$ cat config.mk
export PLATFORM = ihp-sg13g2
export DESIGN_NAME = window_write_ctrl
export DESIGN_NICKNAME = d
export VERILOG_FILES = /design/src/rtl/window_write_ctrl.sv
export SDC_FILE = /design/constraint.sdc
export NUM_CORES = 1
export LEC_CHECK = 0
export BUFFER_PORTS_ARGS = -buffer_cell sg13g2_buf_2
export CAP_MARGIN = 20
export CORE_AREA = 25 25 186 189
export CTS_BUF_LIST = sg13g2_buf_8
export CTS_CLUSTER_SIZE = 7
export DETAILED_ROUTE_END_ITERATION = 8
export DIE_AREA = 0 0 211 214
export GPL_TIMING_DRIVEN = 0
export PLACE_DENSITY = 0.85
export SLEW_MARGIN = 20
export SYNTH_ARGS = -nofsm -noshare
export SYNTH_HDL_FRONTEND = slang
export SYNTH_SLANG_ARGS = --single-unit
$ cat constraint.sdc
create_clock -name Clk -period 1.6 [get_ports Clk]
set_clock_uncertainty 0.2 [all_clocks]
set_input_delay 0.08 -clock Clk [delete_from_list [all_inputs] [get_ports Clk]]
set_output_delay 0.08 -clock Clk [all_outputs]
set_load 0.005 [all_outputs]
$ cat src/rtl/window_write_ctrl.sv
// rtl/window_write_ctrl.sv - SPARC register-window write-back controller
// Tracks CWP/WIM, maps rd onto a physical register, and handles SAVE/RESTORE with window traps.
module window_write_ctrl #(
  parameter int NWINDOWS = 8,
  parameter int CWP_W    = 3,
  localparam int NREGS   = 8 + 16*NWINDOWS
) (
  input  logic                Clk,
  input  logic                Clr,
  input  logic                wr_req,
  input  logic [4:0]          rd_addr,
  input  logic [31:0]         wdata,
  input  logic                save,
  input  logic                restore,
  input  logic                cwp_we,
  input  logic [CWP_W-1:0]    cwp_in,
  input  logic                wim_we,
  input  logic [NWINDOWS-1:0] wim_in,
  input  logic                trap_ack,
  output logic [NREGS-1:0]    loadE_n,
  output logic [31:0]         wdata_q,
  output logic [CWP_W-1:0]    cwp,
  output logic [NWINDOWS-1:0] wim,
  output logic                trap_pending,
  output logic [1:0]          trap_type,
  output logic                illegal_cwp
);

  localparam int               IDX_W   = $clog2(NREGS);
  localparam logic [CWP_W-1:0] CWP_MAX = CWP_W'(NWINDOWS - 1);
  localparam logic [CWP_W:0]   NW_LIM  = (CWP_W+1)'(NWINDOWS);

  typedef enum logic {RUN, TRAP} state_t;

  state_t               state, state_nxt;
  logic [CWP_W-1:0]     cwp_dec, cwp_inc, cwp_nxt;
  logic                 wim_dec_bit, wim_inc_bit;
  logic                 illegal_nxt, trap_go;
  logic [1:0]           trap_go_type;
  logic [IDX_W-1:0]     phys;
  logic [NREGS-1:0]     load_nxt;

  // Window neighbours with modulo-NWINDOWS wrap
  always_comb begin
    cwp_dec     = (cwp == '0) ? CWP_MAX : cwp - 1'b1;
    cwp_inc     = (cwp == CWP_MAX) ? '0 : cwp + 1'b1;
    wim_dec_bit = |(wim & (NWINDOWS'(1) << cwp_dec));
    wim_inc_bit = |(wim & (NWINDOWS'(1) << cwp_inc));
  end

  always_comb begin
    cwp_nxt      = cwp;
    illegal_nxt  = 1'b0;
    trap_go      = 1'b0;
    trap_go_type = 2'b00;
    if (cwp_we) begin
      if ({1'b0, cwp_in} < NW_LIM) cwp_nxt = cwp_in;
      else                         illegal_nxt = 1'b1;
    end else if (state == RUN && (save ^ restore)) begin
      if (save) begin
        if (wim_dec_bit) begin
          trap_go      = 1'b1;
          trap_go_type = 2'b01;
        end else begin
          cwp_nxt = cwp_dec;
        end
      end else begin
        if (wim_inc_bit) begin
          trap_go      = 1'b1;
          trap_go_type = 2'b10;
        end else begin
          cwp_nxt = cwp_inc;
        end
      end
    end
  end

  // Ins alias the outs of the next window up (the caller's outs)
  always_comb begin
    phys     = '0;
    load_nxt = '1;
    case (rd_addr[4:3])
      2'b00:   phys = IDX_W'(rd_addr);
      2'b01:   phys = IDX_W'(8  + 16*int'(cwp)     + int'(rd_addr[2:0]));
      2'b10:   phys = IDX_W'(16 + 16*int'(cwp)     + int'(rd_addr[2:0]));
      default: phys = IDX_W'(8  + 16*int'(cwp_inc) + int'(rd_addr[2:0]));
    endcase
    if (wr_req && rd_addr != 5'd0) load_nxt = ~(NREGS'(1) << phys);
  end

  always_ff @(posedge Clk or negedge Clr) begin
    if (!Clr) state <= RUN;
    else      state <= state_nxt;
  end

  always_comb begin
    state_nxt = state;
    case (state)
      RUN:     if (trap_go)  state_nxt = TRAP;
      TRAP:    if (trap_ack) state_nxt = RUN;
      default: state_nxt = RUN;
    endcase
  end

  always_comb begin
    trap_pending = (state == TRAP);
  end

  always_ff @(posedge Clk or negedge Clr) begin
    if (!Clr) begin
      loadE_n     <= '1;
      wdata_q     <= '0;
      cwp         <= '0;
      wim         <= '0;
      trap_type   <= 2'b00;
      illegal_cwp <= 1'b0;
    end else begin
      loadE_n     <= load_nxt;
      cwp         <= cwp_nxt;
      illegal_cwp <= illegal_nxt;
      if (wr_req) wdata_q <= wdata;
      if (wim_we) wim <= wim_in;
      if (state == RUN && trap_go)        trap_type <= trap_go_type;
      else if (state == TRAP && trap_ack) trap_type <= 2'b00;
    end
  end

endmodule
# After elaboration in Yosys (flattened, before gate mapping)
# Cells that the tools add are included.
# totals
in_bits	56
ff_bits	182
out_inout_bits	183
# op_classes
n_bitwise	5
shifts	3
n_eq_ne	5
n_reduce_logical	12
add_sub_neg	8
n_mux	24
# op_table
op	n
136-bit two-way mux	1
136-bit inverter	1
1-bit by 8-bit << shifter with 136-bit output (first input constant)	1
8-bit by 3-bit adder with 8-bit output	3
8-bit one-hot mux with 3 select lines	1
3-bit two-way mux	7
4-bit by 7-bit adder with 8-bit output (first input constant)	2
8-bit AND	2
8-bit OR reduction	2
1-bit by 3-bit << shifter with 8-bit output (first input constant)	2
2-bit two-way mux	6
5-bit by 7-bit adder with 8-bit output (first input constant)	1
1-bit two-way mux	8
3-bit inequality test (second input constant)	2
5-bit nonzero test	1
1-bit logical AND	4
2-bit nonzero test	2
3-bit by 1-bit adder with 3-bit output (second input constant)	1
3-bit == test (second input constant)	1
3-bit zero test	1
3-bit AND reduction	1
3-bit by 1-bit subtractor with 3-bit output (second input constant)	1
2-bit by 1-bit == test with 1-bit output (second input constant)	1
2-bit == test (second input constant)	1
4 further kinds	4

# Depth between registers and ports, before layout
# Gate-level depths: netlist (run 1).
# depth
depth_word	11
depth_mapped	9
depth_no_buf	5

# Worst setup path after synthesis (run 1)
# Ideal clock, no wire load.
# synth_path
path_type	reg-to-reg
start	register cwp[2]
end	register cwp[0]
n_path_buf	3
setup_time_ps	120
stages_incl_launch_ff	9
arrival_ps	1085
path_slack_ps	195
path_cell_list	dfrbpq_1 buf_2 buf_2 mux4_1 mux2_1 or3_1 buf_1 a21o_1 nand3_1
# synth_between
elab_chain_len	7
elab_cells_between_ends	20
# synth_lines
element	line	rtl
start: declaration	22	output logic [CWP_W-1:0] cwp,
start signal: assignment	119	cwp <= cwp_nxt;
3-bit by 1-bit subtractor with 3-bit output (tied with other cells)	45	cwp_dec = (cwp == '0) ? CWP_MAX : cwp - 1'b1;
3-bit two-way mux (on tied branches)	45, 46	
1-bit by 3-bit << shifter with 8-bit output (on tied branches)	47, 48	
8-bit AND (on tied branches)	47, 48	
8-bit OR reduction (on tied branches)	47, 48	
3-bit inequality test (no source line)	-	
3-bit AND reduction (no source line)	-	
# Parallel ways exist; a longest one is shown, timed or not. The select of a mux whose other input is x is not followed.
# A chain may end at the register's enable or synchronous reset.

# Worst setup path in the final report (run 1)
# layout_path
start	input wr_req
end	register wdata_q[24]
# layout_rtl
element	line	rtl
start: declaration	10	input logic wr_req,
end signal: assignment	121	if (wr_req) wdata_q <= wdata;
end: declaration	21	output logic [31:0] wdata_q,
# No word-level cell between the ends.

==> results.sh, run 1 <==
export IMPL_status="complete, but fails checks"
export IMPL_violations="max-fanout violations"
export IMPL_yosys_warnings=1
export IMPL_numCtsBuffers=49
export IMPL_grt_pass1_wl_um=47000
export IMPL_slowest_delay_ns=0.37
export IMPL_place_congestion=0.547
export IMPL_slew_violations=0
export IMPL_insertion_delay_ns=0.30
export IMPL_cp_max_fo=8
export IMPL_ioPinCount=239
export IMPL_finalSetupViolCount=0
export IMPL_antenna_left=0
export IMPL_cts_htree_levels=5
export IMPL_coreArea_um2=26100
export IMPL_worst_slew_pin_slew_ns=0.313
export IMPL_cts_tree="done"
export IMPL_synth_nets=703
export IMPL_dp_hpwl_um=24100
export IMPL_synth_cell_area_um2=12900
export IMPL_metal2Wirelength_um=18500
export IMPL_die_area_um2=45200
export IMPL_ys_seq_elements=181
export IMPL_crit_chain="dlygate4sd3_1, buf_2, buf_1, buf_1, buf_1, buf_1, mux2_1"
export IMPL_hold_slack_ns=0.0206
export IMPL_syn_area_per_cell_um2=20.0
export IMPL_diodes=0
export IMPL_drcViolationCount=0
export IMPL_grt_max_degree=17
export IMPL_vias=5826
export IMPL_drt_pass1_iter_count=4
export IMPL_die_y_um=214
export IMPL_post_route_util_pct=69.6
export IMPL_drt_total_wl_um=32700
export IMPL_mostFrequentLayoutCells="buf_2, dfrbpq_1, inv_1"
export IMPL_syn_inst=647
export IMPL_drive_gt1_share_pct=31.9
export IMPL_peakVddDrop_v=0.00964
export IMPL_routed_via_density=5.37
export IMPL_fillers=1100
export IMPL_crit_type="in2reg"
export IMPL_grt_ovfl_total=0
export IMPL_yosysSeqAreaShare_pct=68.5
export IMPL_num_nets_final=1131
export IMPL_p_leak_nw=646
export IMPL_crit_arrival_ns=1.53
export IMPL_antenna_found_initial=0
export IMPL_crit_path_frequent_cell="buf_1"
export IMPL_grtUsageTotal_pct=9.48
export IMPL_dp_cells=932
export IMPL_drv_fanout=1
export IMPL_port_buffers=233
export IMPL_placed_area_um2=15400
export IMPL_min_path_type="in2reg"
export IMPL_drt_iter0_markers=335
export IMPL_num_rows=43
export IMPL_dr_wl_metal4_um=1550
export IMPL_clock_path_buffers=3
export IMPL_hold_violations=0
export IMPL_critPathLaunchType="primary input"
export IMPL_slowest_stage="dlygate4sd3_1"
export IMPL_end_kind="flop"
export IMPL_root_buffer="buf_8"
export IMPL_grt_setup_unrepaired="true"
export IMPL_power_mw=11.1
export IMPL_relSlewSlack_pct=87.5
export IMPL_setup_tns_final_ns=0
export IMPL_min_period_ns=1.55
export IMPL_synthToLayoutAreaGrowth_pct=40.1
export IMPL_nWellTaps=0
export IMPL_final_common_cell="buf_2"
export IMPL_wl_metal3_um=12600
export IMPL_place_ws_ns=-0.435
export IMPL_maxCapViolations=0
export IMPL_clock_sinks=181
export IMPL_ys_types=33
export IMPL_finish_instance_area_um2=18100
export IMPL_initial_utilization_pct=49.7
export IMPL_clk_pin_slew_ns=0.03
export IMPL_fin_crit_sh_pct=96.9
export IMPL_fp_dieW_um=211
export IMPL_grt_pass1_vias=5812
export IMPL_max_freq_ghz=0.645
export IMPL_wl_per_cell_um=30.1
export IMPL_p_per_area_nw_per_um2=610
export IMPL_required_ns=1.58
export IMPL_fin_ws_ns=0.0490
export IMPL_fin_cells=1084
-- where the power goes --
part           internal (mW)  total [mW]  switching (mW)
Clock                   2.26        3.56            1.30
Combinational          0.587        1.13           0.545
Sequential              6.30        6.37          0.0654
Total                   9.15        11.1            1.91
-- cell type report --
type / instances / area (um^2) / area share (%)
Inverter: 144 / 784 / 4.32
Buffer: 36 / 327 / 1.80
Clock inverter: 11 / 59.9 / 0.330
Timing Repair Buffer: 379 / 3920 / 21.6
Clock buffer: 49 / 1160 / 6.37
Multi-Input combinational cell: 282 / 3000 / 16.6
Tie cell: 2 / 14.5 / 0.0800
Sequential cell: 181 / 8870 / 48.9
-- cells in the mapped netlist --
| cell type | n | area, um^2 |
|---|---|---|
| buf_4 | 1 | 14.5 |
| nand3_1 | 8 | 72.6 |
| nand4_1 | 8 | 87.1 |
| inv_1 | 144 | 784 |
| nand2b_1 | 2 | 18.1 |
| a21oi_1 | 3 | 27.2 |
| nor2b_1 | 9 | 81.6 |
| dfrbpq_1 | 181 | 8870 |
| mux4_1 | 4 | 152 |
| nor3_2 | 2 | 32.7 |
| a221oi_1 | 1 | 14.5 |
| and4_1 | 1 | 14.5 |
| o21ai_1 | 6 | 54.4 |
| buf_8 | 2 | 47.2 |
| nor2_1 | 112 | 813 |
| nand2_2 | 13 | 142 |
| and2_1 | 6 | 54.4 |
| buf_1 | 28 | 203 |
| tielo | 1 | 7.26 |
| buf_2 | 7 | 63.5 |
| a21o_1 | 3 | 38.1 |
| or3_1 | 2 | 25.4 |
| a22oi_1 | 4 | 43.4 |
| or4_1 | 1 | 14.5 |
| nor4_1 | 1 | 10.9 |
| and3_1 | 2 | 25.4 |
| mux2_1 | 42 | 762 |
| tiehi | 1 | 7.26 |
| xnor2_1 | 2 | 29.0 |
| xor2_1 | 2 | 29.0 |
| nand2_1 | 13 | 94.3 |
| nor3_1 | 26 | 236 |
| or2_1 | 9 | 81.6 |
-- logic make-up after synthesis --
logic type | count (synthesis) | share of synthesized area, %
buffers and inverters | 182 | 8.59
XOR/XNOR | 4 | 0.448
AND/OR/NAND/NOR | 215 | 13.9
AO/OA/AOI/OAI | 17 | 1.37
multiplexers | 46 | 7.06
other | 2 | 0.112
flip-flops | 181 | 68.5
-- final timing paths --
path / endpoint / startpoint / depth (start not counted) / slack [ns]
setup reg to reg: cwp[0] / cwp[1] / 8 / 0.08
min in group asynchronous: cwp[2] / Clr / 3 / 0.30
hold / removal: loadE_n[95] / rd_addr[4] / 6 / 0.02
setup / recovery: wdata_q[24] / wr_req / 7 / 0.05
hold reg to reg: wdata_q[29] / wdata_q[29] / 1 / 0.11
max in group asynchronous: wdata_q[16] / Clr / 6 / 0.10
-- state kept, by name, indices dropped and copies added (netlist names) --
signal	cells
loadE_n	135
cwp	3
wim	8
wdata_q	32
trap_pending	1
trap_type	2
-- worst max-delay path: cells and delay by family --
| family | cells | cell delay [ns] |
|---|---|---|
| multiplexers | 1 | 0.21 |
| buffers and inverters | 6 | 1.23 |
-- metal layers --
layer   GRT usage (%)  part of all wire, %  up-vias
Metal3           13.2                   39      170
Metal1              -                    -     2971
Metal2           26.0                   57     2685
Metal4          0.177                  4.7        0
Metal5              0                    0        -
-- repair_timing --
action	in CTS	in global routing
endpoints found under the setup margin	138	122
setup buffers	12	16
pin swaps	9	7
gates resized for setup	14	27
hold endpoints to repair	152	0
hold buffers	66	0
(Power assumes the default switching activity.)
==> inputs of run 2 (changes only) <==
--- a/config.mk
+++ b/config.mk
@@ -13,7 +13,7 @@
 export DETAILED_ROUTE_END_ITERATION = 8
 export DIE_AREA = 0 0 211 214
 export GPL_TIMING_DRIVEN = 0
-export PLACE_DENSITY = 0.85
+export PLACE_DENSITY = 0.86
 export SLEW_MARGIN = 20
 export SYNTH_ARGS = -nofsm -noshare
 export SYNTH_HDL_FRONTEND = slang
==> run 2 against run 1 <==
The flow still finishes with violations (max-fanout violations). Final cell count decreased by 0.74%. Die area unchanged. Flip-flop and latch count unchanged. Via count decreased by 0.33%. Worst hold slack got worse by 0.0038 ns. Critical path depth unchanged. Register-to-register slack about the same. Final area about the same. Total power increased by 0.26%. Largest power group unchanged.
==> results.sh, run 2 (same netlist as run 1, synthesis figures left out) <==
export IMPL_antenna_found_initial=0
export IMPL_grt_ovfl_total=0
export IMPL_ioPinCount=239
export IMPL_fp_dieW_um=211
export IMPL_cpLargestDelayFamily="buffers and inverters"
export IMPL_maxCapViolations=0
export IMPL_status="complete, but fails checks"
export IMPL_grtUsagemetal4_pct=0.167
export IMPL_grt_pass1_vias=5818
export IMPL_critPathLaunchType="primary input"
export IMPL_relSlewSlack_pct=88.1
export IMPL_largest_register="loadE_n"
export IMPL_die_y_um=214
export IMPL_dp_cells=934
export IMPL_cp_max_fo=8
export IMPL_slew_violations=0
export IMPL_p_leak_nw=642
export IMPL_drt_pass1_iter_count=5
export IMPL_finalSetupViolCount=0
export IMPL_wl_per_cell_um=30.4
export IMPL_grtUsageTotal_pct=9.50
export IMPL_violations="max-fanout violations"
export IMPL_crit_chain="dlygate4sd3_1, buf_2, buf_1, buf_1, buf_1, buf_1, mux2_1"
export IMPL_drt_total_wl_um=32700
export IMPL_top_regs="loadE_n (135), wdata_q (32), wim (8)"
export IMPL_min_period_ns=1.53
export IMPL_metal3_usage_pct=13.1
export IMPL_grt_busiest_layer="Metal2"
export IMPL_cts_tree="done"
export IMPL_insertion_delay_ns=0.30
export IMPL_slowest_delay_ns=0.35
export IMPL_routed_via_density=5.40
export IMPL_final_common_cell="buf_2"
export IMPL_vias=5807
export IMPL_path_buf_inv=6
export IMPL_crit_path_frequent_cell="buf_1"
export IMPL_required_ns=1.58
export IMPL_cts_htree_levels=5
export IMPL_diodes=0
export IMPL_mostFrequentLayoutCells="buf_2, dfrbpq_1, inv_1"
export IMPL_fin_ws_ns=0.0650
export IMPL_clk_pin_slew_ns=0.03
export IMPL_hold_violations=0
export IMPL_numCtsBuffers=49
export IMPL_drcViolationCount=0
export IMPL_synthToLayoutAreaGrowth_pct=40.0
export IMPL_grt_pass1_wl_um=46900
export IMPL_max_freq_ghz=0.651
export IMPL_placed_area_um2=15500
export IMPL_clock_path_buffers=3
export IMPL_nWellTaps=0
export IMPL_drive_gt1_share_pct=32.5
export IMPL_dp_hpwl_um=24000
export IMPL_crit_type="in2reg"
export IMPL_post_route_util_pct=69.5
export IMPL_worst_slew_pin_slew_ns=0.299
export IMPL_drv_fanout=1
export IMPL_num_nets_final=1123
export IMPL_finish_instance_area_um2=18100
export IMPL_coreArea_um2=26100
export IMPL_largest_reg_flops=135
export IMPL_min_path_type="in2reg"
export IMPL_end_kind="flop"
export IMPL_crit_arrival_ns=1.51
export IMPL_place_congestion=0.550
export IMPL_grt_max_degree=17
export IMPL_die_area_um2=45200
export IMPL_fin_crit_sh_pct=95.9
export IMPL_p_per_area_nw_per_um2=612
export IMPL_grt_util_metal2_pct=26.4
export IMPL_slowest_stage="dlygate4sd3_1"
export IMPL_drt_iter0_markers=363
export IMPL_num_rows=43
export IMPL_antenna_left=0
export IMPL_initial_utilization_pct=49.7
export IMPL_fin_cells=1076
export IMPL_clock_sinks=181
export IMPL_place_ws_ns=-0.416
export IMPL_port_buffers=233
export IMPL_fillers=1131
export IMPL_root_buffer="buf_8"
export IMPL_peakVddDrop_v=0.00637
## run 2: through the flow
step	hold slack, ns	total power, mW	setup TNS (ns)
2_1_floorplan	-0.0462	6.89	0
3_3_place_gp	0.0235	7.27	-173.97
3_5_place_dp	0.0283	7.32	-31.57
4_1_cts	0.00147	11.1	0
5_1_grt	0.0162	11.4	-0.00329
6_report	0.0167	11.1	0
## run 2: report_power, final
part | internal [mW] | switching, mW | total, mW
clock | 2.26 | 1.31 | 3.57
combinational | 0.597 | 0.550 | 1.15
sequential | 6.30 | 0.0655 | 6.37
## run 2: repair_timing
item	in CTS	in global routing
endpoints found under the setup margin	138	115
endpoints found under the hold margin	138	0
gates resized for setup	14	31
hold buffers	65	0
setup buffers	14	7
pin swaps	6	10
## run 2: final timing paths
kind	depth (start not counted)	from	endpoint	slack, ns
max	7	wr_req	wdata_q[9]	0.07
min	6	rd_addr[4]	loadE_n[95]	0.02
max reg2reg	9	cwp[0]	loadE_n[5]	0.07
min reg2reg	2	trap_type[0]	trap_type[0]	0.11
max in group asynchronous	6	Clr	wdata_q[1]	0.37
min in group asynchronous	3	Clr	loadE_n[60]	0.08
## run 2: cell type report
type	count	area (um^2)	area share, %
clock buffers	49	1160	6.38
repair buffers	371	3880	21.4
clock inverters	11	59.9	0.330
multi-input cells	282	3030	16.7
flip-flops and latches	181	8870	48.9
plain buffers	36	323	1.78
tie cells	2	14.5	0.0801
inverters	144	784	4.33
## run 2: worst min-delay path: cells and delay by family
family,cells,cell delay (ns)
AOI/OAI and AO/OA,1,0.09
buffers and inverters,2,0.16
and+or+nand+nor,3,0.15
## run 2: per-layer routing
layer | wire length [um] | vias to the layer above
Metal1 | - | 2955
Metal2 | 18800 | 2700
Metal3 | 12600 | 148
Metal4 | 1240 | 4
Metal5 | 27 | -
==> inputs of run 3 (changes only) <==
--- a/config.mk
+++ b/config.mk
@@ -14,6 +14,7 @@
 export DIE_AREA = 0 0 211 214
 export GPL_TIMING_DRIVEN = 0
 export PLACE_DENSITY = 0.86
+export SETUP_SLACK_MARGIN = 0.15
 export SLEW_MARGIN = 20
 export SYNTH_ARGS = -nofsm -noshare
 export SYNTH_HDL_FRONTEND = slang
==> run 3 against run 2 <==
The run still ends with max-fanout violations unresolved. Sequential power hardly changed. Routed wire length is 7.2% higher. Final cell count is 3.5% higher. Global-route usage hardly changed. Utilization is 4.4 points higher. Die area stayed put. Flip-flop and latch count stayed put. Clock-buffer cell count stayed put. Worst setup slack worse by 0.062 ns. Combinational power is 23% higher. Highest routed layer is now Metal4.
==> results.sh, run 3 (same netlist as run 1, synthesis figures left out) <==
export IMPL_status="complete, but fails checks"
export IMPL_violations="max-fanout violations"
export IMPL_max_freq_ghz=0.626
export IMPL_hold_slack_ns=0.0433
export IMPL_drt_pass1_iter_count=4
export IMPL_port_buffers=233
export IMPL_p_sw_share_pct=18.0
export IMPL_critPathLaunchType="flop"
export IMPL_clock_sinks=181
export IMPL_intPower_mw=9.34
export IMPL_cts_htree_levels=5
export IMPL_die_y_um=214
export IMPL_ioPinCount=239
export IMPL_grt_ovfl_total=0
export IMPL_antenna_found_initial=0
export IMPL_finalSetupViolCount=0
export IMPL_clock_path_buffers=3
export IMPL_grt_pass1_wl_um=47200
export IMPL_end_kind="flop"
export IMPL_largest_register="loadE_n"
export IMPL_initial_utilization_pct=49.7
export IMPL_cp_max_fo=5
export IMPL_largest_reg_flops=135
export IMPL_peakVddDrop_v=0.00579
export IMPL_coreArea_um2=26100
export IMPL_fin_cells=1114
export IMPL_vias=6137
export IMPL_grt_pass1_vias=5898
export IMPL_num_rows=43
export IMPL_hold_violations=0
export IMPL_root_buffer="buf_8"
export IMPL_relSlewSlack_pct=86.3
export IMPL_fp_dieW_um=211
export IMPL_clkPwrFrac_pct=31.6
export IMPL_die_area_um2=45200
export IMPL_p_leak_nw=603
export IMPL_drv_fanout=1
export IMPL_drive_gt1_share_pct=42.0
export IMPL_mostFrequentLayoutCells="buf_2, dfrbpq_1, inv_1"
export IMPL_antenna_left=0
export IMPL_min_period_ns=1.60
export IMPL_required_ns=1.57
export IMPL_diodes=0
export IMPL_place_ws_ns=-0.416
export IMPL_num_nets_final=1161
export IMPL_slew_violations=0
export IMPL_numCtsBuffers=49
export IMPL_top_regs="loadE_n (135), wdata_q (32), wim (8)"
export IMPL_grt_max_degree=17
export IMPL_clk_pin_slew_ns=0.03
export IMPL_crit_type="reg2reg"
export IMPL_routed_via_density=5.51
export IMPL_fin_crit_sh_pct=99.8
export IMPL_p_seq_share_pct=56.0
export IMPL_synthToLayoutAreaGrowth_pct=48.8
export IMPL_dp_hpwl_um=24000
export IMPL_fin_ws_ns=0.00258
export IMPL_drt_total_wl_um=35000
export IMPL_insertion_delay_ns=0.30
export IMPL_grtUsageTotal_pct=9.55
export IMPL_setup_tns_final_ns=0
export IMPL_drt_iter0_markers=315
export IMPL_wl_per_cell_um=31.4
export IMPL_dp_cells=934
export IMPL_p_per_area_nw_per_um2=591
export IMPL_drcViolationCount=0
export IMPL_worst_slew_pin_slew_ns=0.342
export IMPL_crit_arrival_ns=1.56
export IMPL_combinationalPowerShare_pct=12.4
export IMPL_cts_tree="done"
export IMPL_maxCapViolations=0
export IMPL_switching_power_mw=2.04
export IMPL_place_congestion=0.550
export IMPL_final_common_cell="buf_2"
export IMPL_power_mw=11.4
export IMPL_min_path_type="in2reg"
export IMPL_nWellTaps=0
export IMPL_grt_setup_unrepaired="true"
## run 3: changes by cell type in the layout (fill, tap and decap cells not counted), moves of 4 or more
cell	change
nor2_2	+72
nor3_2	+10
buf_8	+22
nor3_1	-10
nor2_1	-72
buf_4	+4
buf_1	+9
## run 3: stage by stage
stage	instance area, um^2	util [%]
6_report	19300	73.9
5_1_grt	19300	73.9
4_1_cts	18300	70.1
3_5_place_dp	15500	59.3
3_3_place_gp	15100	57.8
2_1_floorplan	12900	-
## run 3: layout make-up
| class | instances | area [um^2] |
|---|---|---|
| Timing Repair Buffer | 407 | 4520 |
| Multi-Input combinational cell | 282 | 3390 |
| Sequential cell | 181 | 8870 |
| Clock inverter | 11 | 59.9 |
| Fill cell | 1004 | 6800 |
| Inverter | 144 | 793 |
| Buffer | 38 | 459 |
| Tie cell | 2 | 14.5 |
| Clock buffer | 49 | 1160 |
## run 3: power by group through the flow
stage	clock network, mW	registers [mW]	logic [mW]
after CTS	3.59	6.37	1.19
after detailed placement	0	6.42	0.899
final	3.60	6.37	1.42
after floorplan	0	6.41	0.475
after global placement	0	6.44	0.833
after global routing	3.79	6.38	1.51
## run 3: final timing paths
path | start | endpoint | slack, ns | cells past startpoint
worst max-delay path | cwp[0] | loadE_n[90] | 0.003 | 11
worst min-delay path | rd_addr[3] | loadE_n[112] | 0.04 | 4
worst max register to register | cwp[0] | loadE_n[90] | 0.003 | 11
worst min register to register | trap_type[0] | trap_type[0] | 0.11 | 2
max in group asynchronous | Clr | wdata_q[19] | 0.37 | 6
min in group asynchronous | Clr | loadE_n[60] | 0.08 | 3
## run 3: critical path, cell delays in order, from the launching register on
cell and delay (ns):
dfrbpq_2 0.19, buf_8 0.08, buf_16 0.07, xor2_1 0.10, a22oi_1 0.16, buf_4 0.15
buf_8 0.08, buf_8 0.06, nand2_2 0.09, buf_8 0.12, buf_8 0.07, nor3_2 0.08
## run 3: metal layers
layer	wire [um]	vias up	share of wire [%]	GRT usage, %
Metal1	-	3030	-	-
Metal4	1560	0	4.5	0.167
Metal2	20500	2896	59	26.5
Metal5	0	-	0	0
Metal3	13000	211	37	13.2
## run 3: what timing repair did
| action | in CTS | in global routing |
|---|---|---|
| endpoints found under the setup margin | 141 | 164 |
| pin swaps | 37 | 38 |
| setup buffers | 23 | 33 |
| hold endpoints to repair | 144 | 0 |
| gates resized for setup | 70 | 119 |
| hold buffers | 64 | 0 |
